The PDK used here is IHP SG13G2 with a modified .lib file: the timing, capacitance and power values were changed, while the .lef, .gds and wire RC files are unchanged. All results below are for the modified .lib, and differ from what the original PDK gives.

<file path="config.mk">
export PLATFORM = ihp-sg13g2
export DESIGN_NAME = second_game_ctrl
export DESIGN_NICKNAME = d
export VERILOG_FILES = /design/src/rtl/second_game_pkg.sv /design/src/rtl/second_game_lfsr.sv /design/src/rtl/second_game_ctrl.sv
export SDC_FILE = /design/constraint.sdc
export NUM_CORES = 1
export LEC_CHECK = 0
export BUFFER_PORTS_ARGS = -buffer_cell sg13g2_buf_2
export CAP_MARGIN = 15
export CORE_ASPECT_RATIO = 0.7
export CORE_UTILIZATION = 55
export CTS_BUF_LIST = sg13g2_buf_8 sg13g2_buf_16
export CTS_CLUSTER_DIAMETER = 150
export DETAILED_ROUTE_END_ITERATION = 10
export LIB_FILES = /design/modified/sg13g2_stdcell_typ_1p20V_25C.lib
export PLACE_DENSITY = 0.82
export SLEW_MARGIN = 0
export SYNTH_ARGS = -nofsm -noshare
export SYNTH_HDL_FRONTEND = slang
export SYNTH_SLANG_ARGS = --single-unit
</file>
<file path="constraint.sdc">
create_clock -name clk -period 2.3 [get_ports clk]
set_input_delay 0.46 -clock clk [delete_from_list [all_inputs] [get_ports clk]]
set_output_delay 0.46 -clock clk [all_outputs]
set_load 0.005 [all_outputs]
</file>
<file path="src/rtl/second_game_pkg.sv">
// second_game_pkg: state codes, LFSR taps and scroll-speed helper shared by the dodge-game sequencer.
package second_game_pkg;

    typedef enum logic [2:0] {
        ST_IDLE      = 3'd0,
        ST_COUNTDOWN = 3'd1,
        ST_PLAY      = 3'd2,
        ST_GAMEOVER  = 3'd3,
        ST_PAUSE     = 3'd4
    } state_e;

    localparam logic [15:0] LFSR_TAPS = 16'hB400;
    localparam int          CNT_W     = 16;

    // Frames per scroll tick; each level shaves one frame off, clamped at the floor.
    function automatic int scroll_period(input logic [3:0] level, input int init_p, input int min_p);
        int p;
        p = init_p - int'(level);
        return (p < min_p) ? min_p : p;
    endfunction

endpackage

</file>
<file path="src/rtl/second_game_lfsr.sv">
// second_game_lfsr: 16-bit Galois LFSR used as the gap-position random source.
module second_game_lfsr
    import second_game_pkg::*;
#(
    parameter logic [15:0] SEED = 16'hACE1
) (
    input  logic        clk,
    input  logic        arst_n,
    input  logic        en_i,
    output logic [15:0] lfsr_o
);

    logic [15:0] lfsr_q;

    always_ff @(posedge clk or negedge arst_n) begin
        if (!arst_n)
            lfsr_q <= SEED;
        else if (en_i)
            lfsr_q <= {1'b0, lfsr_q[15:1]} ^ (lfsr_q[0] ? LFSR_TAPS : 16'h0000);
    end

    assign lfsr_o = lfsr_q;

endmodule

</file>
<file path="src/rtl/second_game_ctrl.sv">
// second_game_ctrl: game FSM, frame-paced scroll tick with level speed-up, score and random gap server.
// Define SECOND_GAME_CTRL_PAUSE_EN to enable the PAUSE state driven by i_pause.
module second_game_ctrl
    import second_game_pkg::*;
#(
    parameter int          COUNTDOWN_FRAMES = 180,
    parameter int          HOLD_FRAMES      = 120,
    parameter int          INIT_PERIOD      = 8,
    parameter int          MIN_PERIOD       = 1,
    parameter int          LEVEL_UP_SCORE   = 10,
    parameter int          SCORE_W          = 10,
    parameter int          GAP_MIN          = 20,
    parameter int          GAP_MASK         = 255,
    parameter logic [15:0] LFSR_SEED        = 16'hACE1
) (
    input  logic               clk,
    input  logic               arst_n,
    input  logic               i_frame_start,
    input  logic               i_start,
    input  logic               i_pause,
    input  logic               i_collision,
    input  logic               i_obstacle_passed,
    input  logic               i_gap_req,
    output logic               o_gap_valid,
    output logic [8:0]         o_gap_x,
    output logic               o_scroll_tick,
    output logic               o_engine_clr,
    output logic               o_engine_run,
    output logic [2:0]         o_state,
    output logic [SCORE_W-1:0] o_score,
    output logic [3:0]         o_level,
    output logic               o_is_gameover
);

    state_e             state_q, state_d;
    logic [CNT_W-1:0]   cnt_q, cnt_d, div_q, div_d, step_q, step_d;
    logic [SCORE_W-1:0] score_q, score_d;
    logic [3:0]         level_q, level_d;
    logic               start_prev_q, clr_q, clr_d, tick_q, tick_d, gap_valid_q;
    logic [8:0]         gap_x_q;
    logic [15:0]        lfsr;
    logic [6:0]         unused_lfsr_hi;
    logic               start_edge;
    int                 period;

    second_game_lfsr #(.SEED(LFSR_SEED)) u_lfsr (
        .clk    (clk),
        .arst_n (arst_n),
        .en_i   (1'b1),
        .lfsr_o (lfsr)
    );

    assign unused_lfsr_hi = lfsr[15:9];
    assign start_edge     = i_start & ~start_prev_q;
    assign period         = scroll_period(level_q, INIT_PERIOD, MIN_PERIOD);

`ifdef SECOND_GAME_CTRL_PAUSE_EN
    logic pause_prev_q, pause_edge;
    always_ff @(posedge clk or negedge arst_n) begin
        if (!arst_n)
            pause_prev_q <= 1'b0;
        else
            pause_prev_q <= i_pause;
    end
    assign pause_edge = i_pause & ~pause_prev_q;
`else
    logic unused_pause;
    assign unused_pause = i_pause;
`endif

    // cnt doubles as the countdown timer and the game-over hold timer.
    always_comb begin
        state_d = state_q;
        cnt_d   = cnt_q;
        div_d   = div_q;
        step_d  = step_q;
        score_d = score_q;
        level_d = level_q;
        clr_d   = 1'b0;
        tick_d  = 1'b0;
        case (state_q)
            ST_IDLE: clr_d = start_edge;
            ST_COUNTDOWN: if (i_frame_start) begin
                cnt_d   = cnt_q - 1'b1;
                state_d = (cnt_q <= CNT_W'(1)) ? ST_PLAY : ST_COUNTDOWN;
            end
            ST_PLAY: if (i_collision) begin
                state_d = ST_GAMEOVER;
                cnt_d   = CNT_W'(HOLD_FRAMES);
            end
`ifdef SECOND_GAME_CTRL_PAUSE_EN
            else if (pause_edge) state_d = ST_PAUSE;
`endif
            else begin
                if (i_frame_start) begin
                    tick_d = int'(div_q) >= period - 1;
                    div_d  = tick_d ? '0 : div_q + 1'b1;
                end
                if (i_obstacle_passed) begin
                    score_d = (score_q == '1) ? score_q : score_q + 1'b1;
                    step_d  = (int'(step_q) + 1 >= LEVEL_UP_SCORE) ? '0 : step_q + 1'b1;
                    level_d = (step_d == '0 && level_q != 4'hF) ? level_q + 1'b1 : level_q;
                end
            end
            ST_GAMEOVER: begin
                clr_d = start_edge && cnt_q == '0;
                if (i_frame_start && cnt_q != '0) cnt_d = cnt_q - 1'b1;
            end
`ifdef SECOND_GAME_CTRL_PAUSE_EN
            ST_PAUSE: if (pause_edge) state_d = ST_PLAY;
`endif
            default: state_d = ST_IDLE;
        endcase
        if (clr_d) begin
            state_d = ST_COUNTDOWN;
            cnt_d   = CNT_W'(COUNTDOWN_FRAMES);
            div_d   = '0;
            step_d  = '0;
            score_d = '0;
            level_d = '0;
        end
    end

    always_ff @(posedge clk or negedge arst_n) begin
        if (!arst_n) begin
            state_q      <= ST_IDLE;
            cnt_q        <= '0;
            div_q        <= '0;
            step_q       <= '0;
            score_q      <= '0;
            level_q      <= '0;
            start_prev_q <= 1'b0;
            clr_q        <= 1'b0;
            tick_q       <= 1'b0;
            gap_valid_q  <= 1'b0;
            gap_x_q      <= '0;
        end else begin
            state_q      <= state_d;
            cnt_q        <= cnt_d;
            div_q        <= div_d;
            step_q       <= step_d;
            score_q      <= score_d;
            level_q      <= level_d;
            start_prev_q <= i_start;
            clr_q        <= clr_d;
            tick_q       <= tick_d;
            gap_valid_q  <= i_gap_req;
            if (i_gap_req) gap_x_q <= 9'(GAP_MIN) + (lfsr[8:0] & 9'(GAP_MASK));
        end
    end

    assign o_gap_valid   = gap_valid_q;
    assign o_gap_x       = gap_x_q;
    assign o_scroll_tick = tick_q;
    assign o_engine_clr  = clr_q;
    assign o_engine_run  = state_q == ST_PLAY;
    assign o_state       = state_q;
    assign o_score       = score_q;
    assign o_level       = level_q;
    assign o_is_gameover = state_q == ST_GAMEOVER;

endmodule

</file>
<file path="ihp-sg13g2_excerpts/config.mk">
# Excerpt of ihp-sg13g2/config.mk
# The design's config.mk overrides what is set with ?=.
export DONT_USE_CELLS += \
sg13g2_lgcp_1 \
sg13g2_sighold \
sg13g2_slgcp_1 \
sg13g2_dfrbp_2
export MIN_ROUTING_LAYER    ?= Metal2
export MAX_ROUTING_LAYER    ?= Metal5
</file>
<file path="ihp-sg13g2_excerpts/tech.lef">
# Excerpt of ihp-sg13g2/lef/sg13g2_tech.lef
LAYER Metal2
  TYPE ROUTING ;
  DIRECTION VERTICAL ;
  PITCH 0.48 ;
  WIDTH 0.20 ;
END Metal2
LAYER Metal3
  TYPE ROUTING ;
  DIRECTION HORIZONTAL ;
  PITCH 0.42 ;
  WIDTH 0.20 ;
END Metal3
LAYER Metal4
  TYPE ROUTING ;
  DIRECTION VERTICAL ;
  PITCH 0.48 ;
  WIDTH 0.20 ;
END Metal4
LAYER Metal5
  TYPE ROUTING ;
  DIRECTION HORIZONTAL ;
  PITCH 0.42 ;
  WIDTH 0.20 ;
END Metal5
# Excerpt of ihp-sg13g2/lef/sg13g2_stdcell.lef
SITE CoreSite
  CLASS CORE ;
  SIZE 0.48 BY 3.78 ;
END CoreSite
</file>
<file path="ihp-sg13g2_excerpts/setRC.tcl">
# Excerpt of ihp-sg13g2/setRC.tcl
# kohm/um and pF/um, for estimates until the routed wires are extracted.
set_layer_rc -layer Metal2 -resistance 2.53519E-03 -capacitance 1.69121E-04
set_layer_rc -layer Metal3 -resistance 1.54329E-03 -capacitance 1.82832E-04
set_layer_rc -layer Metal4 -resistance 6.31424E-04 -capacitance 1.66454E-04
set_layer_rc -layer Metal5 -resistance 6.84051E-04 -capacitance 8.57431E-05
set_wire_rc -signal -resistance 2.07259E-03 -capacitance 1.73072E-04
set_wire_rc -clock -resistance 2.48603E-03 -capacitance 1.44812E-04
</file>
<file path="ihp-sg13g2_excerpts/modified/cells.lib">
/* modified .lib: these are not the original PDK's values */
/* An excerpt, not the whole library; the values are the modified ones that the flow read. It holds,
   for a selection of cell families, the type with the most instances after synthesis of run 1. Some
   cells of the worst setup path after synthesis of run 1 are included. Some of that path's arcs
   have their delay table, with only the index points near the path's slews and loads. Further
   tables are examples, with their first few index points only. Everything else is left out. */
/* /design/modified/sg13g2_stdcell_typ_1p20V_25C.lib (modified) */
library (sg13g2_stdcell_typ_1p20V_25C) {
  delay_model : table_lookup;
  capacitive_load_unit (1,pf);
  leakage_power_unit : "1pW";
  time_unit : "1ns";
  voltage_unit : "1V";
  input_threshold_pct_fall : 50;
  input_threshold_pct_rise : 50;
  nom_voltage : 1.2;
  output_threshold_pct_fall : 50;
  output_threshold_pct_rise : 50;
  slew_lower_threshold_pct_fall : 20;
  slew_lower_threshold_pct_rise : 20;
  slew_upper_threshold_pct_fall : 80;
  slew_upper_threshold_pct_rise : 80;
  power_lut_template (POWER_7x7ds1) {
    variable_1 : input_transition_time;
    variable_2 : total_output_net_capacitance;
  }
  lu_table_template (TIMING_DELAY_7x7ds1) {
    variable_1 : input_net_transition;
    variable_2 : total_output_net_capacitance;
  }
  power_lut_template (passive_POWER_7x1ds1) {
    variable_1 : input_transition_time;
  }
  cell (sg13g2_a21oi_1) {
    area : 9.072;
    cell_leakage_power : 91.5816;
    pin (Y) {
      direction : "output";
      function : "!((A1*A2)+B1)";
      timing () {
        related_pin : "A1";
        timing_sense : negative_unate;
        timing_type : combinational;
        cell_rise (TIMING_DELAY_7x7ds1) {
          index_1 ("0.0186, 0.0966");
          index_2 ("0.001, 0.0234, 0.039");
          values ( \
            "0.0394046, 0.150111, 0.225738", \
            "0.0610242, 0.177376, 0.25336" \
          );
        }
      }
    }
    pin (A1) {
      direction : "input";
      capacitance : 0.002381;
    }
    pin (A2) {
      direction : "input";
      capacitance : 0.0024091;
    }
    pin (B1) {
      direction : "input";
      capacitance : 0.00227385;
    }
  }
  cell (sg13g2_and3_1) {
    area : 12.7008;
    cell_leakage_power : 61.598;
    pin (X) {
      direction : "output";
      function : "(A*B*C)";
      timing () {
        related_pin : "A";
        timing_sense : positive_unate;
        timing_type : combinational;
        cell_fall (TIMING_DELAY_7x7ds1) {
          index_1 ("0.174, 0.3294");
          index_2 ("0.001, 0.0234");
          values ( \
            "0.150147, 0.227158", \
            "0.189546, 0.272223" \
          );
        }
      }
    }
    pin (A) {
      direction : "input";
      capacitance : 0.00276393;
    }
    pin (B) {
      direction : "input";
      capacitance : 0.00274071;
    }
    pin (C) {
      direction : "input";
      capacitance : 0.0027495;
    }
  }
  cell (sg13g2_buf_1) {
    area : 7.2576;
    cell_leakage_power : 49.6426;
    pin (X) {
      direction : "output";
      function : "A";
    }
    pin (A) {
      direction : "input";
      capacitance : 0.00215022;
    }
  }
  cell (sg13g2_buf_8) {
    area : 23.5872;
    pin (X) {
      direction : "output";
      function : "A";
      timing () {
        related_pin : "A";
        timing_sense : positive_unate;
        timing_type : combinational;
        cell_rise (TIMING_DELAY_7x7ds1) {
          index_1 ("0.0186, 0.0966, 0.174");
          index_2 ("0.001, 0.1872");
          values ( \
            "0.0614574, 0.141582", \
            "0.103046, 0.184465", \
            "0.130104, 0.213682" \
          );
        }
      }
    }
    pin (A) {
      direction : "input";
      capacitance : 0.00813749;
    }
  }
  cell (sg13g2_dfrbpq_1) {
    area : 48.9888;
    cell_leakage_power : 326.73;
    pin (Q) {
      direction : "output";
      function : "IQ";
      timing () {
        related_pin : "CLK";
        timing_sense : non_unate;
        timing_type : rising_edge;
        cell_fall (TIMING_DELAY_7x7ds1) {
          index_1 ("0.0186, 0.0966");
          index_2 ("0.001, 0.0234");
          values ( \
            "0.152742, 0.207027", \
            "0.189975, 0.244384" \
          );
        }
      }
    }
    pin (CLK) {
      direction : "input";
      capacitance : 0.00246502;
      internal_power () {
        rise_power (passive_POWER_7x1ds1) {
          index_1 ("0.0186, 0.0966, 0.174");
          values ( \
            "0.0086165, 0.00831519, 0.00833578" \
          );
        }
      }
    }
    pin (D) {
      direction : "input";
      capacitance : 0.00126346;
    }
    pin (RESET_B) {
      direction : "input";
      capacitance : 0.00452713;
    }
    ff (IQ,IQN) {
      clear : "RESET_B'";
      clocked_on : "CLK";
      next_state : "D";
    }
  }
  cell (sg13g2_inv_1) {
    area : 5.4432;
    cell_leakage_power : 30.8716;
    pin (Y) {
      direction : "output";
      function : "!(A)";
      timing () {
        related_pin : "A";
        timing_sense : negative_unate;
        timing_type : combinational;
        cell_rise (TIMING_DELAY_7x7ds1) {
          index_1 ("0.0186, 0.0966, 0.174");
          index_2 ("0.001, 0.0234, 0.039");
          values ( \
            "0.0259115, 0.10697, 0.161453", \
            "0.0501901, 0.160498, 0.217151", \
            "0.0623187, 0.202898, 0.266159" \
          );
        }
      }
    }
    pin (A) {
      direction : "input";
      capacitance : 0.0025807;
    }
  }
  cell (sg13g2_mux2_1) {
    area : 18.144;
    cell_leakage_power : 199.535;
    pin (X) {
      direction : "output";
      function : "(!S*A0)+(S*A1)";
      timing () {
        related_pin : "A0";
        timing_sense : positive_unate;
        timing_type : combinational;
        cell_rise (TIMING_DELAY_7x7ds1) {
          index_1 ("0.0186, 0.0966, 0.174");
          index_2 ("0.001, 0.0234, 0.039");
          values ( \
            "0.074652, 0.141382, 0.183326", \
            "0.108209, 0.175254, 0.217289", \
            "0.131045, 0.198933, 0.241104" \
          );
        }
      }
    }
    pin (A0) {
      direction : "input";
      capacitance : 0.00205761;
    }
    pin (A1) {
      direction : "input";
      capacitance : 0.00213461;
    }
    pin (S) {
      direction : "input";
      capacitance : 0.00373723;
    }
  }
  cell (sg13g2_nand2_1) {
    area : 7.2576;
    cell_leakage_power : 58.4968;
    pin (Y) {
      direction : "output";
      function : "!(A*B)";
      timing () {
        related_pin : "B";
        timing_sense : negative_unate;
        timing_type : combinational;
        cell_fall (TIMING_DELAY_7x7ds1) {
          index_1 ("0.0186, 0.0966");
          index_2 ("0.001, 0.0234");
          values ( \
            "0.052942, 0.193544", \
            "0.0901385, 0.249241" \
          );
        }
      }
    }
    pin (A) {
      direction : "input";
      capacitance : 0.00285707;
    }
    pin (B) {
      direction : "input";
      capacitance : 0.00294834;
    }
  }
  cell (sg13g2_nor2_1) {
    area : 7.2576;
    cell_leakage_power : 36.4863;
    pin (Y) {
      direction : "output";
      function : "!(A+B)";
      internal_power () {
        related_pin : "B";
        rise_power (POWER_7x7ds1) {
          index_1 ("0.0186, 0.0966");
          index_2 ("0.001, 0.0234");
          values ( \
            "0.00165321, 0.00196243", \
            "0.00159147, 0.00177497" \
          );
        }
      }
    }
    pin (A) {
      direction : "input";
      capacitance : 0.00255417;
    }
    pin (B) {
      direction : "input";
      capacitance : 0.00245201;
    }
  }
  cell (sg13g2_nor4_2) {
    area : 21.7728;
    pin (Y) {
      direction : "output";
      function : "!(A+B+C+D)";
      timing () {
        related_pin : "A";
        timing_sense : negative_unate;
        timing_type : combinational;
        cell_rise (TIMING_DELAY_7x7ds1) {
          index_1 ("0.0186, 0.0966");
          index_2 ("0.001, 0.0468");
          values ( \
            "0.167918, 0.583032", \
            "0.206357, 0.622301" \
          );
        }
      }
    }
    pin (A) {
      direction : "input";
      capacitance : 0.00483746;
    }
    pin (B) {
      direction : "input";
      capacitance : 0.00480241;
    }
    pin (C) {
      direction : "input";
      capacitance : 0.00476453;
    }
    pin (D) {
      direction : "input";
      capacitance : 0.00464853;
    }
  }
  cell (sg13g2_o21ai_1) {
    area : 9.072;
    cell_leakage_power : 73.4512;
    pin (Y) {
      direction : "output";
      function : "!((A1+A2)*B1)";
      timing () {
        related_pin : "A1";
        timing_sense : negative_unate;
        timing_type : combinational;
        cell_rise (TIMING_DELAY_7x7ds1) {
          index_1 ("0.0186, 0.0966");
          index_2 ("0.001, 0.0234");
          values ( \
            "0.0868939, 0.290715", \
            "0.123953, 0.332842" \
          );
        }
      }
      internal_power () {
        related_pin : "B1";
        rise_power (POWER_7x7ds1) {
          index_1 ("0.0186, 0.0966");
          index_2 ("0.001, 0.0234");
          values ( \
            "0.00110473, 0.00143974", \
            "0.00100468, 0.00128577" \
          );
        }
      }
    }
    pin (A1) {
      direction : "input";
      capacitance : 0.00357384;
    }
    pin (A2) {
      direction : "input";
      capacitance : 0.00354104;
    }
    pin (B1) {
      direction : "input";
      capacitance : 0.00340221;
    }
  }
  cell (sg13g2_or2_1) {
    area : 9.072;
    cell_leakage_power : 89.6181;
    pin (X) {
      direction : "output";
      function : "(A+B)";
      timing () {
        related_pin : "A";
        timing_sense : positive_unate;
        timing_type : combinational;
        cell_rise (TIMING_DELAY_7x7ds1) {
          index_1 ("0.0186, 0.0966, 0.174");
          index_2 ("0.001, 0.0234, 0.039");
          values ( \
            "0.0924414, 0.200639, 0.271869", \
            "0.15339, 0.262446, 0.333763", \
            "0.192695, 0.303177, 0.374427" \
          );
        }
      }
    }
    pin (A) {
      direction : "input";
      capacitance : 0.00271563;
    }
    pin (B) {
      direction : "input";
      capacitance : 0.00252683;
    }
  }
  cell (sg13g2_tielo) {
    area : 7.2576;
    cell_leakage_power : 26.0316;
    pin (L_LO) {
      direction : "output";
      function : "0";
    }
  }
  cell (sg13g2_xnor2_1) {
    area : 14.5152;
    cell_leakage_power : 87.6452;
    pin (Y) {
      direction : "output";
      function : "!(A^B)";
      timing () {
        related_pin : "A";
        timing_sense : non_unate;
        timing_type : combinational;
        cell_rise (TIMING_DELAY_7x7ds1) {
          index_1 ("0.0186, 0.0966, 0.174");
          index_2 ("0.001, 0.0234");
          values ( \
            "0.0462367, 0.158453", \
            "0.0696471, 0.185796", \
            "0.0841901, 0.209412" \
          );
        }
      }
    }
    pin (A) {
      direction : "input";
      capacitance : 0.00416012;
    }
    pin (B) {
      direction : "input";
      capacitance : 0.00376535;
    }
  }
}
</file>
(results with the modified .lib)
The excerpt's cells in the synthesized netlist of run 1 --
Cells by type:
- dfrbpq_1 | number 68, total area 3331.2 um^2
- o21ai_1 | number 45, total area 408.2 um^2
- nor2_1 | number 28, total area 203.2 um^2
- a21oi_1 | number 21, total area 190.5 um^2
- inv_1 | number 18, total area 98.0 um^2
- nand2_1 | number 17, total area 123.4 um^2
- xnor2_1 | number 9, total area 130.6 um^2
- and3_1 | number 7, total area 88.9 um^2
- mux2_1 | number 6, total area 108.9 um^2
- buf_1 | number 4, total area 29.0 um^2
- nor4_2 | number 3, total area 65.3 um^2
- or2_1 | number 3, total area 27.2 um^2
- buf_8 | number 2, total area 47.2 um^2
- tielo | number 1, total area 7.3 um^2
- types not in the excerpt (21) | number 88, total area 977.9 um^2
- total | number 320, total area 5836.8 um^2

Cell delays on the worst setup path before layout of run 1 --
Ideal clock, no wire load.
Start of the path: path type reg-to-reg, clock arrival at the launching flip-flop 0.0000 ns
Arcs:
- dfrbpq_1 | timing arc CLK -> Q, transitions rise -> fall, slew at the input 0.0000 ns, fanout 4, load capacitance 0.0122 pF, cell delay 0.1709 ns
- nor4_2 | timing arc A -> Y, transitions fall -> rise, slew at the input 0.0460 ns, fanout 6, load capacitance 0.0178 pF, cell delay 0.3341 ns
- and3_1 | timing arc A -> X, transitions rise -> rise, slew at the input 0.3180 ns, fanout 1, load capacitance 0.0083 pF, cell delay 0.2584 ns
- buf_8 | timing arc A -> X, transitions rise -> rise, slew at the input 0.0768 ns, fanout 8, load capacitance 0.0221 pF, cell delay 0.1017 ns
- nand4_1 | timing arc C -> Y, transitions rise -> fall, slew at the input 0.0299 ns, fanout 2, load capacitance 0.0056 pF, cell delay 0.1804 ns
- and3_1 | timing arc A -> X, transitions fall -> fall, slew at the input 0.1798 ns, fanout 1, load capacitance 0.0034 pF, cell delay 0.1598 ns
- buf_4 | timing arc A -> X, transitions fall -> fall, slew at the input 0.0357 ns, fanout 10, load capacitance 0.0338 pF, cell delay 0.1028 ns
- o21ai_1 | timing arc A1 -> Y, transitions fall -> rise, slew at the input 0.0448 ns, fanout 1, load capacitance 0.0031 pF, cell delay 0.1183 ns
- nand2_1 | timing arc B -> Y, transitions rise -> fall, slew at the input 0.0941 ns, fanout 1, load capacitance 0.0013 pF, cell delay 0.0909 ns
At the end point: arrival time 1.5173 ns, data required time 2.1677 ns, slack 0.6505 ns

(results with the modified .lib)
==> flow_metrics.tcl, run 1 <==
set metrics [dict create \
    status "finished, violations left" \
    failing_checks "max-fanout violations" \
    report.final.setup_viol 0 \
    routed-wl-metal4_um 346 \
    chipWidth_um 158.1 \
    cts_post_setup_buffers_inserted 0 \
    clk_latency_ns 0.31 \
    drv.max_cap_violation_count 0 \
    port-buffer-count 36 \
    yosys-top-cells-area "dfrbpq_1 57%, o21ai_1 7.0%, nor2_1 3.5%" \
    drcViolationCount 0 \
    pin_count_of_the_biggest_net_entering_global_routing 17 \
    first_global_vias 2624 \
    syn-mean-instance-area_um2 18.24 \
    pre_cts_slack_ns 0.3366 \
    gp_routability_congestion 0.4848 \
    leakagePower_uw 0.1225 \
    htree_num_levels 4 \
    final_net_count 397 \
    timing_worst_setup_path_type "register to register" \
    clock-sinks 68 \
    final-max-slew-violation-count 0 \
    worst-endpoint-required_ns 2.47 \
    synth.cells.most_frequent "68 x dfrbpq_1, 45 x o21ai_1, 28 x nor2_1" \
    antenna_cells_inserted 0 \
    detailedRoute.firstIterationViolations 172 \
    postPlaceCellArea_um2 6213 \
    holdCritPathClass "register to register" \
    max-vdd-ir-drop_v 0.006175 \
    drt_first_pass_iters 4 \
    yosysWarningCount 1 \
    tritoncts.num_buffers 17 \
    cts_tree "built" \
    resized_after_cts 0 \
    track_usage 0.07422 \
    place_inst 370 \
    finalClockSkew_ns 0.003025 \
    ant_nets 0 \
    drive_gt1_frac 0.1579 \
    synthesis.nets 328 \
    finalCriticalPeriod_ns 2.077 \
    rsz0062_at_grt "no" \
    dieArea_um2 19160 \
    synth_largest_area_cell "dfrbpq_1" \
    hold_viol_final 0 \
    max_freq_mhz 481.4 \
    final.setup.worst_slack_ns 0.2225 \
    stdcell_count 399 \
    max_fanout_violation_count 1 \
    fin_area_um2 7027 \
    routed_via_density 6.439 \
    wire_length_of_the_first_global_routing_pass_um 16090 \
    clk_pin_slew_ns 0.03 \
    most_common_cell_in_the_synthesized_netlist "dfrbpq_1" \
    grt_antenna_before_repair 0 \
    gr_metal4_demand_resource 0.0009692 \
    synth_area_um2 5837 \
    final_worst_path_cycle_share 0.9032 \
    worst-endpoint-arrival_ns 2.25 \
    grt_use_metal2 0.1825 \
    globalRoutemetal3Util 0.1207 \
    ys_seq_elements 68 \
    hold_slack_ns 0.2031 \
    timing.critical_path.fanout_max 7 \
    cp-end-kind "register" \
    grt-busiest-layer "Metal2" \
    wl_metal3_um 4298 \
    floorplan.core_area_um2 10180 \
    worst_pin_slew_ns 0.5855 \
    num_tap_cells 0 \
    ios 39 \
    synth_sequential_area_ratio 0.5707 \
    placement_rows 22 \
    grt_remaining_overflow 0 \
    p_per_area_nw_per_um2 450.4 \
    fillers 465 \
    yosys_most_used_dff "dfrbpq_1" \
    initial_core_util 0.5734 \
    area_delta_synth_final_pct 20.39 \
    cp-start-kind "register" \
    routed_wl_um 9674 \
    die_h_um 121.2 \
    synth_unique_cells 35 \
    route.layer.metal2.wl_um 5030 \
    cts.root.buffer_cell "buf_8" \
    relSlewSlack 0.7665 \
    hold_buffers 0 \
    dpl.hpwl_um 7120 \
    setup_total_negative_slack_ns 0 \
    routed-via-count 2569 \
    wl_per_cell_um 24.25 \
    synthesis.instances 320 \
    synth_largest_type_area_fraction 0.5707 \
    clock_tree.buffer_depth 2 \
]
[critical path, stage by stage, from the launching register on]
cell,delay (ns)
dfrbpq_1,0.22
or4_1,0.43
nor3_2,0.26
nand4_1,0.29
and3_1,0.24
buf_1,0.18
o21ai_1,0.16
nand2_1,0.14
[final cells by class]
class	count	area [um2]	area share
clock buffer	17	749.3	0.1066
clock inverter	12	65.32	0.009295
inverter	19	105.2	0.01498
multi-input combinational	222	2264	0.3222
sequential	68	3331	0.4741
tie	1	7.258	0.001033
timing repair buffer	60	504.4	0.07178
[per-layer routing]
layer / up-vias / part of all wire
Metal3: 71 / 0.44
Metal1: 1323 / -
Metal4: 0 / 0.036
Metal5: - / 0
Metal2: 1175 / 0.52
[layout by cell type (no fill, tap or decap), types with 5 or more instances in the layout]
| cell type | count |
|---|---|
| a21o_1 | 7 |
| a21oi_1 | 21 |
| and3_1 | 7 |
| and4_1 | 6 |
| buf_1 | 22 |
| buf_16 | 16 |
| buf_2 | 38 |
| dfrbpq_1 | 68 |
| inv_1 | 30 |
| mux2_1 | 6 |
| nand2_1 | 17 |
| nand2b_1 | 5 |
| nand3_1 | 15 |
| nand4_1 | 5 |
| nor2_1 | 28 |
| nor2b_1 | 5 |
| nor3_1 | 14 |
| o21ai_1 | 45 |
| xnor2_1 | 9 |
| xor2_1 | 7 |
[metrics by stage]
step | power (uW) | utilization
2_1_floorplan | 1710 | -
6_report | 3165 | 0.6904
5_1_grt | 3297 | 0.6904
3_3_place_gp | 1813 | 0.6103
4_1_cts | 3176 | 0.6904
3_5_place_dp | 1834 | 0.6103
[state kept, by name (all words and copies together) (netlist names), 2 cells and up]
signal	count
cnt_q	16
div_q	3
o_gap_x	9
o_level	4
o_score	10
o_state	2
step_q	4
u_lfsr.lfsr_o	16
[path summary, 6_finish.rpt]
check	start	to	slack, ns	cells after the start
worst max-delay path	cnt_q[12]$_DFFE_PN0P_	cnt_q[9]$_DFFE_PN0P_	0.22	7
worst min-delay path	u_lfsr.lfsr_o[9]$_DFF_PN0_	u_lfsr.lfsr_o[8]$_DFF_PN0_	0.20	0
worst max register to register	cnt_q[12]$_DFFE_PN0P_	cnt_q[9]$_DFFE_PN0P_	0.22	7
worst min register to register	u_lfsr.lfsr_o[9]$_DFF_PN0_	u_lfsr.lfsr_o[8]$_DFF_PN0_	0.20	0
max in group asynchronous	arst_n	cnt_q[12]$_DFFE_PN0P_	1.36	4
min in group asynchronous	arst_n	u_lfsr.lfsr_o[14]$_DFF_PN0_	0.53	2
[where the power goes]
group | switching [uW] | internal [uW]
Combinational | 211 | 127
Clock | 391 | 937
Sequential | 108 | 1390
Total | 709 | 2460
[logic make-up (layout without fill, tap and decap cells)]
| group | count (synthesis) | count (layout) | share of synthesized area |
|---|---|---|---|
| xor+xnor | 16 | 16 | 0.03979 |
| other cells | 1 | 1 | 0.001243 |
| simple gates | 124 | 124 | 0.2055 |
| buf+inv | 29 | 108 | 0.04010 |
| mux | 6 | 6 | 0.01865 |
| compound gates | 76 | 76 | 0.1240 |
| flops | 68 | 68 | 0.5707 |
No activity file was read; power rests on OpenSTA's default activity.
==> run 2, diff against run 1 <==
==> constraint.sdc (replaced) <==
create_clock -name clk -period 2.3 [get_ports clk]
set_input_delay 0.345 -clock clk [delete_from_list [all_inputs] [get_ports clk]]
set_output_delay 0.345 -clock clk [all_outputs]
set_load 0.005 [all_outputs]
(results with the modified .lib)
==> run 2 against run 1 <==
The flow still finishes with violations (max-fanout violations). Utilization decreased by 0.11 points. Clock skew grew 0.00064 ns. First-iteration DRC count rose by 30%. Critical path depth down 1. Largest cell class unchanged. Largest power group unchanged.
==> flow_metrics.tcl, run 2 (synthesis results as in run 1) <==
set metrics [dict create \
    wl_per_cell_um 23.46 \
    die_h_um 121.2 \
    wire_length_of_the_first_global_routing_pass_um 15590 \
    ios 39 \
    worstRegToRegCells 6 \
    worst-endpoint-required_ns 2.47 \
    routed_via_density 6.232 \
    drcViolationCount 0 \
    initial_core_util 0.5734 \
    min_path_cells 1 \
    path_buf_inv 0 \
    dpl.hpwl_um 6852 \
    highest-signal-layer "Metal4" \
    max_fanout_violation_count 1 \
    finalClockSkew_ns 0.003668 \
    cp-start-kind "register" \
    failing_checks "max-fanout violations" \
    tritoncts.num_buffers 17 \
    detailedRoute.firstIterationViolations 224 \
    routed-via-count 2474 \
    depth_of_the_critical_timing_path_with_buffers_and_inverters_included 6 \
    max_stage_delay_ns 0.42 \
    gp_routability_congestion 0.4883 \
    finalCriticalPeriod_ns 2.024 \
    drt_first_pass_iters 4 \
    timing_worst_setup_path_type "register to register" \
    grt_remaining_overflow 0 \
    setup_total_negative_slack_ns 0 \
    fillers 430 \
    final_net_count 395 \
    p_per_area_nw_per_um2 448.5 \
    chipWidth_um 158.1 \
    critPathMostFrequentCell "o21ai_1" \
    drive_gt1_frac 0.1637 \
    port-buffer-count 36 \
    routed_wl_um 9313 \
    final_common_cell "dfrbpq_1" \
    status "finished, violations left" \
    leakagePower_uw 0.1255 \
    cts_post_setup_buffers_inserted 0 \
    timing.critical_path.fanout_max 8 \
    rsz0062_at_grt "no" \
    drv.max_cap_violation_count 0 \
    place_inst 368 \
    clk_latency_ns 0.31 \
    dieArea_um2 19160 \
    final.setup.worst_slack_ns 0.2762 \
    wl_metal3_um 4167 \
    floorplan.core_area_um2 10180 \
    route.layer.metal2.wl_um 4879 \
    cts.root.buffer_cell "buf_8" \
    htree_num_levels 4 \
    pre_cts_slack_ns 0.4003 \
    antenna_cells_inserted 0 \
    mostFrequentLayoutCells "68 x dfrbpq_1, 45 x o21ai_1, 40 x buf_2, 30 x inv_1, 28 x nor2_1" \
    clk_pin_slew_ns 0.03 \
    area_delta_synth_final_pct 20.21 \
    first_global_vias 2579 \
    track_usage 0.07126 \
    final_worst_path_cycle_share 0.8799 \
    clock-sinks 68 \
    critical-path-slowest-cell "or4_1" \
    pin_count_of_the_biggest_net_entering_global_routing 17 \
    worst_pin_slew_ns 0.5870 \
    holdCritPathClass "input pin to register" \
    timing.critical_path.cells "or4_1 > nor3_2 > nand4_1 > nand3_1 > o21ai_1 > o21ai_1" \
    cts_tree "built" \
    cp-end-kind "register" \
    final-max-slew-violation-count 0 \
    clock_tree.buffer_depth 2 \
    worst-endpoint-arrival_ns 2.20 \
    max_freq_mhz 494.1 \
    routed-wl-metal4_um 267 \
    ant_nets 0 \
    hold_buffers 0 \
    num_tap_cells 0 \
    resized_after_cts 0 \
    placement_rows 22 \
    critical_path.top_delay_family "simple AND/OR/NAND/NOR gates" \
    stdcell_count 397 \
    max-vdd-ir-drop_v 0.004718 \
    relSlewSlack 0.7659 \
    report.final.setup_viol 0 \
    grt_antenna_before_repair 0 \
    hold_viol_final 0 \
]
-- run 2: final cells by class --
class / instances / area, um2 / area share
Sequential cell: 68 / 3331 / 0.4748
Multi-Input combinational cell: 222 / 2264 / 0.3227
Timing Repair Buffer: 58 / 493.5 / 0.07034
Tie cell: 1 / 7.258 / 0.001034
Clock inverter: 12 / 65.32 / 0.009310
Inverter: 19 / 105.2 / 0.01500
Clock buffer: 17 / 749.3 / 0.1068
-- run 2: path summary, 6_finish.rpt --
check / start / to / slack (ns)
worst max-delay path: cnt_q[12]$_DFFE_PN0P_ / cnt_q[5]$_DFFE_PN0P_ / 0.28
worst min register to register: u_lfsr.lfsr_o[9]$_DFF_PN0_ / u_lfsr.lfsr_o[8]$_DFF_PN0_ / 0.19
worst max register to register: cnt_q[12]$_DFFE_PN0P_ / cnt_q[5]$_DFFE_PN0P_ / 0.28
worst min-delay path: i_start / start_prev_q$_DFF_PN0_ / 0.14
max in group asynchronous: arst_n / cnt_q[2]$_DFFE_PN0P_ / 1.38
min in group asynchronous: arst_n / o_gap_x[4]$_DFFE_PN0P_ / 0.28
-- run 2: stage by stage --
step	util	cell area [um2]	hold slack, ns	power (uW)
global placement	0.6093	6202	0.1838	1813
detailed placement	0.6093	6202	0.1818	1831
finish	0.6893	7016	0.1410	3147
floorplan	-	5837	0.1812	1710
CTS	0.6893	7016	0.1305	3167
global route	0.6893	7016	0.1278	3286
-- run 2: layer usage --
metal   vias to the layer above  GRT usage
Metal1                     1318          -
Metal2                     1099     0.1759
Metal3                       57     0.1149
Metal4                        0   0.001454
Metal5                        -          0
-- run 2: power breakdown --
part | switching, uW | internal (uW) | total (uW)
sequential | 104 | 1390 | 1500
combinational | 202 | 127 | 329
clock | 384 | 937 | 1320
==> run 3, diff against run 2 <==
clock period = 2.4 ns   (was 2.3 ns; I/O delays follow)
(results with the modified .lib)
==> run 3 against run 2 <==
Clock power down 4%. First-iteration DRC count down 23%. Critical path depth up 1. Sequential share of layout area about the same. Combinational power down 4%. Largest power group unchanged. Worst setup slack better by 0.13 ns. Count of clock-buffer cells in the layout unchanged. Fmax up 1.3%. Sequential power down 5%. The run still ends with max-fanout violations unresolved. Highest routed layer is now Metal5. Total power down 4.1%. Largest cell class unchanged. Die area unchanged.
==> flow_metrics.tcl, run 3 (synthesis results as in run 1) <==
set metrics [dict create \
    clk_pin_slew_ns 0.03 \
    status "finished, violations left" \
    routed_wl_um 9317 \
    drv.max_cap_violation_count 0 \
    drt_first_pass_iters 4 \
    chipWidth_um 158.1 \
    rsz0062_at_grt "no" \
    finalClockSkew_ns 0.003330 \
    final-max-slew-violation-count 0 \
    timing_worst_setup_path_type "register to register" \
    report.final.setup_viol 0 \
    wl_per_cell_um 23.41 \
    mostFrequentLayoutCells "68 x dfrbpq_1, 45 x o21ai_1, 37 x buf_2, 30 x inv_1, 28 x nor2_1" \
    port-buffer-count 36 \
    area_delta_synth_final_pct 20.24 \
    wl_metal3_um 4145 \
    drcViolationCount 0 \
    worst-endpoint-arrival_ns 2.18 \
    route.layer.metal2.wl_um 4862 \
    tritoncts.num_buffers 17 \
    cp-end-kind "register" \
    ios 39 \
    leakagePower_uw 0.1230 \
    first_global_vias 2567 \
    worst_pin_slew_ns 0.5379 \
    multiInputGateArea_um2 2264 \
    final_common_cell "dfrbpq_1" \
    wire_length_of_the_first_global_routing_pass_um 15540 \
    routed_via_density 6.399 \
    clock-sinks 68 \
    floorplan.core_area_um2 10180 \
    fillers 466 \
    ant_nets 0 \
    p_per_area_nw_per_um2 429.9 \
    num_tap_cells 0 \
    final_worst_path_cycle_share 0.8322 \
    hold_slack_ns 0.1560 \
    grt_remaining_overflow 0 \
    totalPowerFinal_uw 3017 \
    die_h_um 121.2 \
    dieArea_um2 19160 \
    cts_post_setup_buffers_inserted 0 \
    timing.critical_path.fanout_max 8 \
    routed-via-count 2547 \
    clock_tree.buffer_depth 2 \
    grt_antenna_before_repair 0 \
    setup_total_negative_slack_ns 0 \
    max_fanout_violation_count 1 \
    holdCritPathClass "input pin to register" \
    hold_buffers 0 \
    cp-start-kind "register" \
    placement_rows 22 \
    drive_gt1_frac 0.1558 \
    htree_num_levels 4 \
    place_inst 369 \
    track_usage 0.07136 \
    routed-wl-metal4_um 297 \
    dpl.hpwl_um 6784 \
    max-vdd-ir-drop_v 0.009852 \
    clk_latency_ns 0.31 \
    failing_checks "max-fanout violations" \
    ff_latch_area_um2 3331 \
    finalCriticalPeriod_ns 1.997 \
    stdcell_count 398 \
    hold_viol_final 0 \
    max_freq_mhz 500.7 \
    cts.root.buffer_cell "buf_8" \
    worst-endpoint-required_ns 2.58 \
    final_net_count 396 \
    gp_routability_congestion 0.4840 \
    antenna_cells_inserted 0 \
    cts_tree "built" \
    initial_core_util 0.5734 \
    detailedRoute.firstIterationViolations 172 \
    resized_after_cts 0 \
    relSlewSlack 0.7855 \
    pin_count_of_the_biggest_net_entering_global_routing 17 \
]
-- run 3: cell types whose count changed in the layout (fill, tap and decap cells not counted), sizes merged --
cell,before,now
buf,75,76
-- run 3: worst paths after layout --
check                                            from                         end  slack, ns  cells past startpoint
max in group asynchronous                      arst_n        cnt_q[5]$_DFFE_PN0P_       1.45                      4
setup reg to reg                cnt_q[12]$_DFFE_PN0P_        cnt_q[9]$_DFFE_PN0P_       0.40                      7
hold / removal                                i_start      start_prev_q$_DFF_PN0_       0.16                      1
min in group asynchronous                      arst_n       step_q[0]$_DFFE_PN0P_       0.29                      1
setup / recovery                cnt_q[12]$_DFFE_PN0P_        cnt_q[9]$_DFFE_PN0P_       0.40                      7
hold reg to reg            u_lfsr.lfsr_o[9]$_DFF_PN0_  u_lfsr.lfsr_o[8]$_DFF_PN0_       0.19                      0
-- run 3: critical path, cell delays in order, from the launching register on --
cell and delay [ns]:
dfrbpq_1 0.21, or4_1 0.42, nor3_2 0.24, nand4_1 0.30
and3_1 0.21, buf_1 0.19, o21ai_1 0.17, nand2_1 0.12
-- run 3: where the power goes --
group	switching, uW	internal (uW)
sequential	98.4	1330
clock	369	898
combinational	196	121
total	663	2350
-- run 3: per-stage QoR --
step             util  worst slack [ns]  cell area (um2)
6_report       0.6895            0.4027             7018
3_5_place_dp   0.6094            0.4631             6203
3_3_place_gp   0.6094            0.4973             6203
5_1_grt        0.6895            0.2179             7018
2_1_floorplan       -            0.7505             5837
4_1_cts        0.6895            0.4503             7018
-- run 3: routing by layer --
metal,track usage,share of wire,up-vias
Metal4,0,0.032,2
Metal3,0.1108,0.44,68
Metal2,0.1832,0.52,1155
Metal1,-,-,1322
Metal5,0,0.0013,-
-- run 3: cell type report --
type                            count  share of cell area
Tie cell                            1            0.001034
Timing Repair Buffer               59             0.07058
Clock buffer                       17              0.1068
Multi-Input combinational cell    222              0.3226
Inverter                           19             0.01499
Sequential cell                    68              0.4747
Clock inverter                     12            0.009307
